===== src/rtl/ccm_requester.sv =====
// rtl/ccm_requester.sv - LSU-side initiator for the ccm_controller request port
// One transaction in flight; reads time out after TIMEOUT wait cycles with an error response.
module ccm_requester #(
   parameter int ADDR_WIDTH = 11,
   parameter int DATA_WIDTH = 32,
   parameter int TIMEOUT    = 8,
   parameter int CNT_WIDTH  = 16
) (
   input  logic                  i_clk,
   input  logic                  i_rst,
   input  logic                  i_req_valid,
   output logic                  o_req_ready,
   input  logic                  i_req_we,
   input  logic [ADDR_WIDTH-1:0] i_req_addr,
   input  logic [DATA_WIDTH-1:0] i_req_wdata,
   output logic                  o_resp_valid,
   input  logic                  i_resp_ready,
   output logic [DATA_WIDTH-1:0] o_resp_rdata,
   output logic                  o_resp_err,
   output logic                  o_cntlr_rd,
   output logic [ADDR_WIDTH-1:0] o_cntlr_raddr,
   input  logic [DATA_WIDTH-1:0] i_cntlr_rd_data,
   input  logic                  i_cntlr_rd_valid,
   output logic                  o_cntlr_wr,
   output logic [ADDR_WIDTH-1:0] o_cntlr_waddr,
   output logic [DATA_WIDTH-1:0] o_cntlr_wr_data,
   output logic                  o_stray_rd_valid,
   output logic [CNT_WIDTH-1:0]  o_rd_count,
   output logic [CNT_WIDTH-1:0]  o_wr_count
);

   localparam int             WCW     = $clog2(TIMEOUT);
   localparam logic [WCW-1:0] W_LAST  = WCW'(TIMEOUT - 1);

   typedef enum logic [1:0] {S_IDLE, S_WRITE, S_RD_WAIT, S_RESP} state_t;

   state_t                r_state,       w_state;
   logic [WCW-1:0]        r_wcnt,        w_wcnt;
   logic                  r_cntlr_rd,    w_cntlr_rd;
   logic                  r_cntlr_wr,    w_cntlr_wr;
   logic [ADDR_WIDTH-1:0] r_raddr,       w_raddr;
   logic [ADDR_WIDTH-1:0] r_waddr,       w_waddr;
   logic [DATA_WIDTH-1:0] r_wr_data,     w_wr_data;
   logic                  r_resp_valid,  w_resp_valid;
   logic [DATA_WIDTH-1:0] r_resp_rdata,  w_resp_rdata;
   logic                  r_resp_err,    w_resp_err;
   logic [CNT_WIDTH-1:0]  r_rd_count,    w_rd_count;
   logic [CNT_WIDTH-1:0]  r_wr_count,    w_wr_count;

   always_comb begin
      w_state      = r_state;
      w_wcnt       = r_wcnt;
      w_cntlr_rd   = 1'b0;
      w_cntlr_wr   = 1'b0;
      w_raddr      = r_raddr;
      w_waddr      = r_waddr;
      w_wr_data    = r_wr_data;
      w_resp_valid = r_resp_valid;
      w_resp_rdata = r_resp_rdata;
      w_resp_err   = r_resp_err;
      w_rd_count   = r_rd_count;
      w_wr_count   = r_wr_count;
      case (r_state)
         S_IDLE: begin
            if (i_req_valid) begin
               if (i_req_we) begin
                  w_cntlr_wr = 1'b1;
                  w_waddr    = i_req_addr;
                  w_wr_data  = i_req_wdata;
                  w_state    = S_WRITE;
               end else begin
                  w_cntlr_rd = 1'b1;
                  w_raddr    = i_req_addr;
                  w_wcnt     = '0;
                  w_state    = S_RD_WAIT;
               end
            end
         end
         S_WRITE: begin
            w_wr_count = r_wr_count + CNT_WIDTH'(1);
            w_state    = S_IDLE;
         end
         S_RD_WAIT: begin
            // The first RD_WAIT cycle is the strobe cycle itself, so a zero-latency reply is caught.
            if (i_cntlr_rd_valid) begin
               w_resp_valid = 1'b1;
               w_resp_rdata = i_cntlr_rd_data;
               w_resp_err   = 1'b0;
               w_rd_count   = r_rd_count + CNT_WIDTH'(1);
               w_state      = S_RESP;
            end else if (r_wcnt == W_LAST) begin
               w_resp_valid = 1'b1;
               w_resp_rdata = '0;
               w_resp_err   = 1'b1;
               w_rd_count   = r_rd_count + CNT_WIDTH'(1);
               w_state      = S_RESP;
            end else begin
               w_wcnt = r_wcnt + WCW'(1);
            end
         end
         S_RESP: begin
            if (i_resp_ready) begin
               w_resp_valid = 1'b0;
               w_state      = S_IDLE;
            end
         end
         default: w_state = S_IDLE;
      endcase
   end

   always_ff @(posedge i_clk) begin
      if (i_rst) begin
         r_state      <= S_IDLE;
         r_wcnt       <= '0;
         r_cntlr_rd   <= 1'b0;
         r_cntlr_wr   <= 1'b0;
         r_raddr      <= '0;
         r_waddr      <= '0;
         r_wr_data    <= '0;
         r_resp_valid <= 1'b0;
         r_resp_rdata <= '0;
         r_resp_err   <= 1'b0;
         r_rd_count   <= '0;
         r_wr_count   <= '0;
      end else begin
         r_state      <= w_state;
         r_wcnt       <= w_wcnt;
         r_cntlr_rd   <= w_cntlr_rd;
         r_cntlr_wr   <= w_cntlr_wr;
         r_raddr      <= w_raddr;
         r_waddr      <= w_waddr;
         r_wr_data    <= w_wr_data;
         r_resp_valid <= w_resp_valid;
         r_resp_rdata <= w_resp_rdata;
         r_resp_err   <= w_resp_err;
         r_rd_count   <= w_rd_count;
         r_wr_count   <= w_wr_count;
      end
   end

   assign o_req_ready      = (r_state == S_IDLE);
   assign o_resp_valid     = r_resp_valid;
   assign o_resp_rdata     = r_resp_rdata;
   assign o_resp_err       = r_resp_err;
   assign o_cntlr_rd       = r_cntlr_rd;
   assign o_cntlr_raddr    = r_raddr;
   assign o_cntlr_wr       = r_cntlr_wr;
   assign o_cntlr_waddr    = r_waddr;
   assign o_cntlr_wr_data  = r_wr_data;
   assign o_stray_rd_valid = i_cntlr_rd_valid && (r_state != S_RD_WAIT);
   assign o_rd_count       = r_rd_count;
   assign o_wr_count       = r_wr_count;

endmodule


===== config.mk =====
export PLATFORM = asap7
export DESIGN_NAME = ccm_requester
export DESIGN_NICKNAME = d
export VERILOG_FILES = /design/src/rtl/ccm_requester.sv
export SDC_FILE = /design/constraint.sdc
export NUM_CORES = 1
export LEC_CHECK = 0
export BUFFER_PORTS_ARGS = -buffer_cell BUFx4_ASAP7_75t_R
export CORE_MARGIN = 0.5
export CORE_UTILIZATION = 38
export CORNER = BC
export CTS_CLUSTER_SIZE = 25
export DETAILED_ROUTE_END_ITERATION = 10
export GPL_TIMING_DRIVEN = 0
export PLACE_DENSITY_LB_ADDON = 0.05
export SYNTH_ARGS = -nofsm -noshare
export SYNTH_HDL_FRONTEND = slang
export SYNTH_SLANG_ARGS = --single-unit

===== constraint.sdc =====
# times in ps, capacitances in fF
create_clock -name i_clk -period 240 [get_ports i_clk]
set_input_delay 48 -clock i_clk [delete_from_list [all_inputs] [get_ports i_clk]]
set_output_delay 48 -clock i_clk [all_outputs]
set_load 2 [all_outputs]

==> results by group, run 1 <==
Run status
  – Status: finished clean

Timing
  – TNS Setup: 0 ps
  – Setup violators final: 0
  – Max Clock Freq: 4.320 GHz
  – RSZ-0062 raised after global routing: false
  – Hold slack: 10.58 ps
  – Count of final hold-check violations: 0
  – Worst Clk Skew: 3.478 ps
  – Final Max Tran Viols: 0
  – Final period util: 96.44%
  – Worst slew margin: 81.53%
  – Tightest Pin Transition: 59.11 ps
  – Post-layout min period: 231.5 ps

Worst setup path
  – Crit end category: primary output
  – Crit path cell chain: INVx2 > BUFx3 > OA21x2 > BUFx4
  – Crit path max fanout: 10
  – Worst Reg2Reg Path Length in Cells: 5
  – Worst r2r src: r_state[0]
  – Crit path capture: o_stray_rd_valid
  – Worst R2R Setup Slack: 56 ps
  – Max incr delay on CP: 47 ps
  – Required time of the critical path: 192 ps
  – CP Launch Type: flip-flop
  – Setup crit start: r_state[0]
  – Worst path arrival time: 183 ps
  – Master of the slowest instance on the critical path: DFFHQNx1
  – Critical R2R Capture: o_resp_rdata[26]
  – Critical path class: flip-flop to primary output

Min path
  – Class of the most critical hold timing path: input port to flip-flop

Clock tree
  – CTS tree: done
  – Clock root buffer: BUFx4
  – Cts bufs inserted: 17
  – # hold bufs at CTS: 0
  – TritonCTS Sinks: 127
  – Later-pin clock latency in the skew report: 61 ps
  – Post-CTS sizing: 0
  – Clock slew at reported path FFs: 14 ps
  – Setup Buffers After CTS: 0
  – H-tree lvl count: 4
  – Max Root-Sink Buffers: 2

Power and ir drop
  – Leakage power: 0.07418 uW
  – Sw frac: 24.19%
  – Sequential power share: 37.8%
  – Int Power: 1760 uW
  – Switching pwr: 561.7 uW
  – Power share of the combinational group: 16.4%
  – Clock group share of total power: 45.8%
  – Peak supply drop: 8.173 mV
  – PD cells: 20,470 nW/um^2

Placed design
  – Placed inst area: 106.6 um^2
  – HPWL after DPL: 1451 um
  – PortBufs: 203
  – RePlAce Congestion: 0.5627

Route
  – ANT nets after route: 0
  – Total wire length: 1915 um
  – DR iter-0 viols: 103
  – WL/cell: 1.948 um
  – Drc violations: 0
  – Vias/cell: 6.565
  – Via count: 6,453
  – Routed M4 length: 175 um
  – WL M3: 896 um
  – Pre-Repair DR Iteration Count: 4
  – Wl on M2: 735 um

Floorplan
  – Initial Utilization: 38.65%
  – Row count: 54
  – Die span in x: 15.76 um
  – IO Pins: 205
  – Die height: 15.76 um
  – Core area: 214.2 um^2
  – Area of the die: 248.3 um^2

Global route
  – Pin count of the biggest net entering global routing: 17
  – First-pass GRT wire length: 3004 um
  – Vias in the first global route: 6,415
  – Overflow after GRT: 0
  – Gr usage total: 9.513%

Yosys
  – Synth area leader: DFFHQNx1
  – Post-synth ARST share: 0%
  – YS warnings: 1
  – Syn nets: 721
  – Post-synthesis cell type count: 37
  – Syn Std Cell Area: 82.77 um^2
  – Most used DFF post-synth: DFFHQNx1
  – Most frequent cell after synthesis: INVx1
  – Top post-synthesis cells by count: INVx1, DFFHQNx1, AO21x1
  – Mean Syn Cell Area: 0.1293 um^2
  – Seq cells post-synth: 127
  – Yosys top cell area share: 44.74%
  – Top cells by area, synth: DFFHQNx1, OA211x2, INVx1
  – Sequential-to-total area share from yosys stat: 44.74%
  – Post-Synthesis Cells: 640

Finish
  – Fraction of layout cells with a size suffix above 1: 48.23%
  – # diodes: 0
  – Nets: 943
  – Fin area: 113.4 um^2
  – Fillers: 1,088
  – Final Util: 52.98%
  – Area grow syn2layout: 37.06%

Flow run
  – Maxcap violations: 0
-- sequential cells by signal (all words and copies together) (netlist names) --
name             cells
o_cntlr_wr_data     32
o_resp_rdata        32
o_rd_count          16
o_wr_count          16
o_cntlr_raddr       11
o_cntlr_waddr       11
r_wcnt               3
r_state              2
o_cntlr_rd           1
o_cntlr_wr           1
o_resp_err           1
o_resp_valid         1
-- kinds of logic after synthesis --
kind of cell	after synthesis	share of synthesized area, %
DFF	127	44.74
buffers and inverters	182	11.80
xor gates and xnor gates	5	0.9688
and+or+nand+nor	136	16.14
AOI/OAI and AO/OA	190	26.35
-- power groups by stage --
stage	combinational (uW)	sequential, uW	clock (uW)
global placement	380	902	0
CTS	384	878	1070
floorplan	236	901	0
global route	398	879	1100
finish	381	878	1060
detailed placement	382	902	0
-- worst min path at each step --
stage,slack [ps],cells after the start,end,start
2_1_floorplan,37,1,r_wcnt[2],r_wcnt[2]
3_3_place_gp,39,1,r_wcnt[2],r_wcnt[2]
3_5_place_dp,40,1,r_wcnt[2],r_wcnt[2]
4_1_cts,9,2,o_cntlr_wr_data[27],i_req_wdata[27]
5_1_grt,7,2,o_cntlr_wr_data[27],i_req_wdata[27]
6_report,11,2,o_cntlr_wr_data[27],i_req_wdata[27]
-- per-stage QoR --
step                      setup slack (ps)  std cells  total power (uW)
after floorplan                      68.74        640              1137
after global placement               43.24        951              1283
after detailed placement             40.59        951              1285
after CTS                            1.116        983              2336
after global routing                0.4229        983              2377
final                                8.536        983              2322
-- worst max-delay path: cells and delay by family, from the launching register on --
| family | cells | cell delay, ps |
|---|---|---|
| flip-flops | 1 | 47 |
| buffers and inverters | 3 | 54 |
| AO/OA/AOI/OAI | 1 | 19 |
-- metal layers --
metal  share of wire [%]  vias up  track usage [%]
M1                     -     2608                -
M2                    38     3341            20.17
M3                    47      368            18.39
M4                   9.1      134            3.949
M5                   5.6        2            4.192
M6                     0        0                0
M7                     0        -                0
-- cell usage in the layout (no fill, tap or decap), types with 13 or more instances in the layout --
cell,n
OR3x1,13
AO21x1,66
DFFHQNx1,127
INVx1,132
AND3x1,16
OA211x2,59
BUFx10,16
BUFx2,37
BUFx4,204
AO22x1,32
AND2x2,42
NOR2x1,15
-- cell type report --
type                    count  area (um^2)  share of cell area (%)
plain buffers              48        3.864                   3.406
clock buffers              24        5.497                   4.845
clock inverters             8        1.298                   1.144
inverters                 134        5.919                   5.218
multi-input cells         331        35.97                   31.71
flip-flops and latches    127        37.03                   32.64
well taps                 108        3.149                   2.776
repair buffers            203        20.72                   18.26
Power figures use the tool's default switching activity.
==> inputs of run 2 (changes only) <==
- CTS_BUF_LIST: unset -> BUFx4_ASAP7_75t_R BUFx8_ASAP7_75t_R
==> run 2 against run 1 <==
Global-route usage hardly changed; clock-buffer cell count is 6 lower; flip-flop and latch count stayed put; wire length is 0.26% lower; setup slack better by 3.6 ps; clock skew is 0.70 ps higher; via count is 0.62% lower; cell count stayed put; register-to-register slack hardly changed; non-clock buffer count stayed put; total power is 14% lower; critical path type unchanged; critical endpoint unchanged; largest power group is now sequential cells.
==> results by group, run 2 (synthesis gave the netlist of run 1 again) <==
Floorplan
  – Core area: 214.2 um^2
  – Initial Utilization: 38.65%
  – IO Pins: 205
  – Row count: 54
  – Die height: 15.76 um
  – Area of the die: 248.3 um^2
  – Die span in x: 15.76 um

Placed design
  – PortBufs: 203
  – RePlAce Congestion: 0.5627
  – HPWL after DPL: 1451 um
  – Placed inst area: 106.6 um^2

Clock tree
  – Later-pin clock latency in the skew report: 58 ps
  – Cts bufs inserted: 17
  – Max Root-Sink Buffers: 2
  – Clock slew at reported path FFs: 15 ps
  – CTS tree: done
  – Setup Buffers After CTS: 0
  – Clock root buffer: BUFx4
  – Post-CTS sizing: 0
  – # hold bufs at CTS: 0
  – H-tree lvl count: 4
  – TritonCTS Sinks: 127

Finish
  – Most common cell after layout, fill and taps aside: BUFx4
  – Nets: 943
  – Area grow syn2layout: 34.67%
  – Fraction of layout cells with a size suffix above 1: 48.23%
  – # diodes: 0
  – Fin area: 111.5 um^2
  – Area of the multi-input gates: 35.97 um^2
  – Most frequent cells in the layout: BUFx4, INVx1, DFFHQNx1
  – Fillers: 1,108
  – Sequential standard cell area: 37.03 um^2

Route
  – Wl on M2: 735 um
  – ANT nets after route: 0
  – Via count: 6,413
  – Vias/cell: 6.524
  – WL/cell: 1.943 um
  – Total wire length: 1910 um
  – Routed M4 length: 181 um
  – WL M3: 888 um
  – Drc violations: 0
  – Pre-Repair DR Iteration Count: 4
  – DR iter-0 viols: 114

Global route
  – Pin count of the biggest net entering global routing: 17
  – Vias in the first global route: 6,387
  – First-pass GRT wire length: 3009 um
  – Gr usage total: 9.555%
  – Overflow after GRT: 0

Worst setup path
  – Max incr delay on CP: 48 ps
  – Critical path class: flip-flop to primary output
  – Crit path max fanout: 10
  – Crit-path leading delay family: buffers and inverters
  – CP Launch Type: flip-flop
  – Required time of the critical path: 192 ps
  – Crit end category: primary output
  – Buffers and inverters on the worst path: 3
  – Crit path cell chain: INVx2 > BUFx3 > OA21x2 > BUFx4
  – Worst path arrival time: 180 ps
  – Master of the slowest instance on the critical path: DFFHQNx1

Power and ir drop
  – Leakage power: 0.07178 uW
  – PD cells: 17,900 nW/um^2
  – Peak supply drop: 6.911 mV

Timing
  – TNS Setup: 0 ps
  – Count of final hold-check violations: 0
  – Post-layout min period: 227.8 ps
  – Max Clock Freq: 4.389 GHz
  – Worst slew margin: 81.49%
  – Worst Clk Skew: 4.175 ps
  – Tightest Pin Transition: 59.25 ps
  – Final period util: 94.94%
  – RSZ-0062 raised after global routing: false
  – Final Max Tran Viols: 0
  – Setup violators final: 0

Min path
  – Class of the most critical hold timing path: input port to flip-flop

Run status
  – Status: finished clean

Flow run
  – Maxcap violations: 0
## run 2: cell types whose count changed in the layout (fill, tap and decap cells not counted), sizes merged
cell	before	now
BUF	275	269
INV	140	146
## run 2: power by group
group / switching, uW / internal, uW / leakage, uW
Clock: 367 / 370 / 0.00368
Combinational: 164 / 216 / 0.0473
Sequential: 14.2 / 862 / 0.0208
Total: 546 / 1450 / 0.0718
## run 2: per-layer routing
metal,part of all wire [%],vias to the layer above,global-route usage [%]
M5,5.5,0,4.142
M1,-,2608,-
M2,38,3308,20.26
M3,46,374,18.35
M7,0,-,0
M6,0,0,0
M4,9.5,123,4.189
## run 2: metrics by stage
step	utilization [%]	power (uW)	setup WS [ps]	hold WS, ps	std cells
after floorplan	-	1137	68.74	37.15	640
after global placement	49.80	1283	43.24	39.45	951
after detailed placement	49.80	1285	40.59	39.73	951
after CTS	52.04	2009	4.089	12.24	983
after global routing	52.05	2050	2.842	10.00	983
final	52.05	1995	12.16	14.26	983
## run 2: area by class of cell
class	instances	share of cell area (%)
clock buffer	18	2.760
inverter	134	5.311
timing repair buffer	203	18.59
tap	108	2.825
buffer	48	3.466
sequential	127	33.22
clock inverter	14	1.557
multi-input combinational	331	32.27
## run 2: final timing paths
path	start	end	slack, ps	cells past startpoint
min reg2reg	r_wcnt[2]	r_wcnt[2]	39	1
max	r_state[0]	o_stray_rd_valid	12	4
min	i_req_wdata[27]	o_cntlr_wr_data[27]	14	2
max reg2reg	r_state[0]	o_resp_rdata[26]	56	5
==> inputs of run 3 (changes only) <==
- CELL_PAD_IN_SITES_DETAIL_PLACEMENT: unset -> 0
- CELL_PAD_IN_SITES_GLOBAL_PLACEMENT: unset -> 2
- CORE_UTILIZATION: 38 -> 33
- SLEW_MARGIN: unset -> 20
==> run 3 against run 2 <==
Utilization is 7.1 points lower; clock power is 4.9% lower; sequential share of layout area is 0.14 points higher; worst hold slack about the same; critical path type unchanged; die area increased by 14%; critical endpoint unchanged; combinational power about the same; register-to-register slack hardly changed.
==> results by group, run 3 (synthesis gave the netlist of run 1 again) <==
Run status
  – Status: finished clean

Global route
  – Vias in the first global route: 6,577
  – First-pass GRT wire length: 3194 um
  – M3 GRT Util: 17.21%
  – Pin count of the biggest net entering global routing: 17
  – M2 track demand over resource: 18.97%
  – M4 usage: 3.870%
  – GRT Max-Usage Layer: M2
  – Gr usage total: 8.865%
  – Overflow after GRT: 0

Clock tree
  – Post-CTS sizing: 0
  – CTS tree: done
  – Clock slew at reported path FFs: 13 ps
  – Max Root-Sink Buffers: 2
  – # hold bufs at CTS: 0
  – Later-pin clock latency in the skew report: 57 ps
  – Cts bufs inserted: 17
  – Clock root buffer: BUFx4
  – Setup Buffers After CTS: 0
  – TritonCTS Sinks: 127
  – H-tree lvl count: 4

Min path
  – Class of the most critical hold timing path: input port to flip-flop

Timing
  – Worst slew margin: 80.48%
  – Final Max Tran Viols: 0
  – Count of final hold-check violations: 0
  – TNS Setup: 0 ps
  – Tightest Pin Transition: 62.45 ps
  – RSZ-0062 raised after global routing: false
  – Max Clock Freq: 4.371 GHz
  – Post-layout min period: 228.8 ps
  – Setup violators final: 0
  – Final period util: 95.33%
  – Worst Clk Skew: 3.375 ps

Worst setup path
  – Crit path max fanout: 10
  – Critical path class: flip-flop to primary output
  – Worst path arrival time: 181 ps
  – CP Launch Type: flip-flop
  – Crit end category: primary output
  – Required time of the critical path: 192 ps

Power and ir drop
  – Switching pwr: 510.2 uW
  – Leakage power: 0.07147 uW
  – Sequential power share: 44.7%
  – Peak supply drop: 4.695 mV
  – Int Power: 1451 uW
  – Sw frac: 26.01%
  – PD cells: 17,670 nW/um^2
  – Clock group share of total power: 35.8%
  – Power share of the combinational group: 19.5%

Placed design
  – Placed inst area: 106.9 um^2
  – PortBufs: 203
  – RePlAce Congestion: 0.5416
  – HPWL after DPL: 1541 um

Finish
  – Most frequent cells in the layout: BUFx4, INVx1, DFFHQNx1
  – Nets: 943
  – Area grow syn2layout: 34.08%
  – Most common cell after layout, fill and taps aside: BUFx4
  – # diodes: 0
  – Fin area: 111.0 um^2
  – Fraction of layout cells with a size suffix above 1: 48.17%

Route
  – WL/cell: 2.070 um
  – Via count: 6,455
  – Pre-Repair DR Iteration Count: 3
  – Total wire length: 2049 um
  – DR iter-0 viols: 141
  – Vias/cell: 6.520
  – Drc violations: 0
  – ANT nets after route: 0

Floorplan
  – Area of the die: 283.5 um^2
  – Die span in x: 16.84 um
  – Row count: 58
  – Initial Utilization: 33.52%
  – IO Pins: 205
  – Core area: 246.9 um^2
  – Die height: 16.84 um

Flow run
  – Maxcap violations: 0
[run 3: critical path, stage by stage (launching register included)]
cell and delay [ps]:
DFFHQNx1 48, INVx2 15, BUFx3 22, OA21x2 20
BUFx4 18
[run 3: routing by layer]
| layer | part of all wire [%] | wire length [um] | vias up |
|---|---|---|---|
| M1 | - | - | 2607 |
| M7 | 0 | 0 | - |
| M3 | 47 | 963 | 358 |
| M4 | 8.6 | 177 | 126 |
| M2 | 39 | 804 | 3364 |
| M6 | 0 | 0 | 0 |
| M5 | 5.1 | 104 | 0 |
[run 3: final timing paths]
check / slack, ps / from / endpoint / cells past startpoint
setup / recovery: 11 / r_state[0] / o_stray_rd_valid / 4
hold / removal: 14 / i_rst / r_state[0] / 3
setup reg to reg: 55 / r_state[0] / o_resp_rdata[30] / 5
hold reg to reg: 40 / r_wcnt[2] / r_wcnt[2] / 1
[run 3: layout make-up]
type	count	area (um^2)
fill	1319	135.9
timing repair buffer	203	20.72
clock buffer	20	3.281
clock inverter	11	0.8165
buffer	48	3.864
inverter	134	5.919
sequential	127	37.03
tap	116	3.383
multi-input combinational	331	35.97
[run 3: power by group through the flow]
stage	Clock [uW]	Sequential (uW)	Combinational, uW
2_1_floorplan	0	901	236
3_3_place_gp	0	902	383
3_5_place_dp	0	903	384
4_1_cts	710	878	386
5_1_grt	735	879	400
6_report	702	878	382
[run 3: metrics by stage]
stage / utilization [%] / hold WS, ps / setup WS, ps / cells / total power (uW)
6_report: 44.95 / 14.21 / 11.22 / 990 / 1961
5_1_grt: 44.95 / 10.25 / 4.636 / 990 / 2014
4_1_cts: 44.94 / 12.57 / 4.413 / 990 / 1974
3_5_place_dp: 43.28 / 39.80 / 38.82 / 959 / 1287
3_3_place_gp: 43.28 / 39.43 / 41.51 / 959 / 1286
2_1_floorplan: - / 37.15 / 68.74 / 640 / 1137
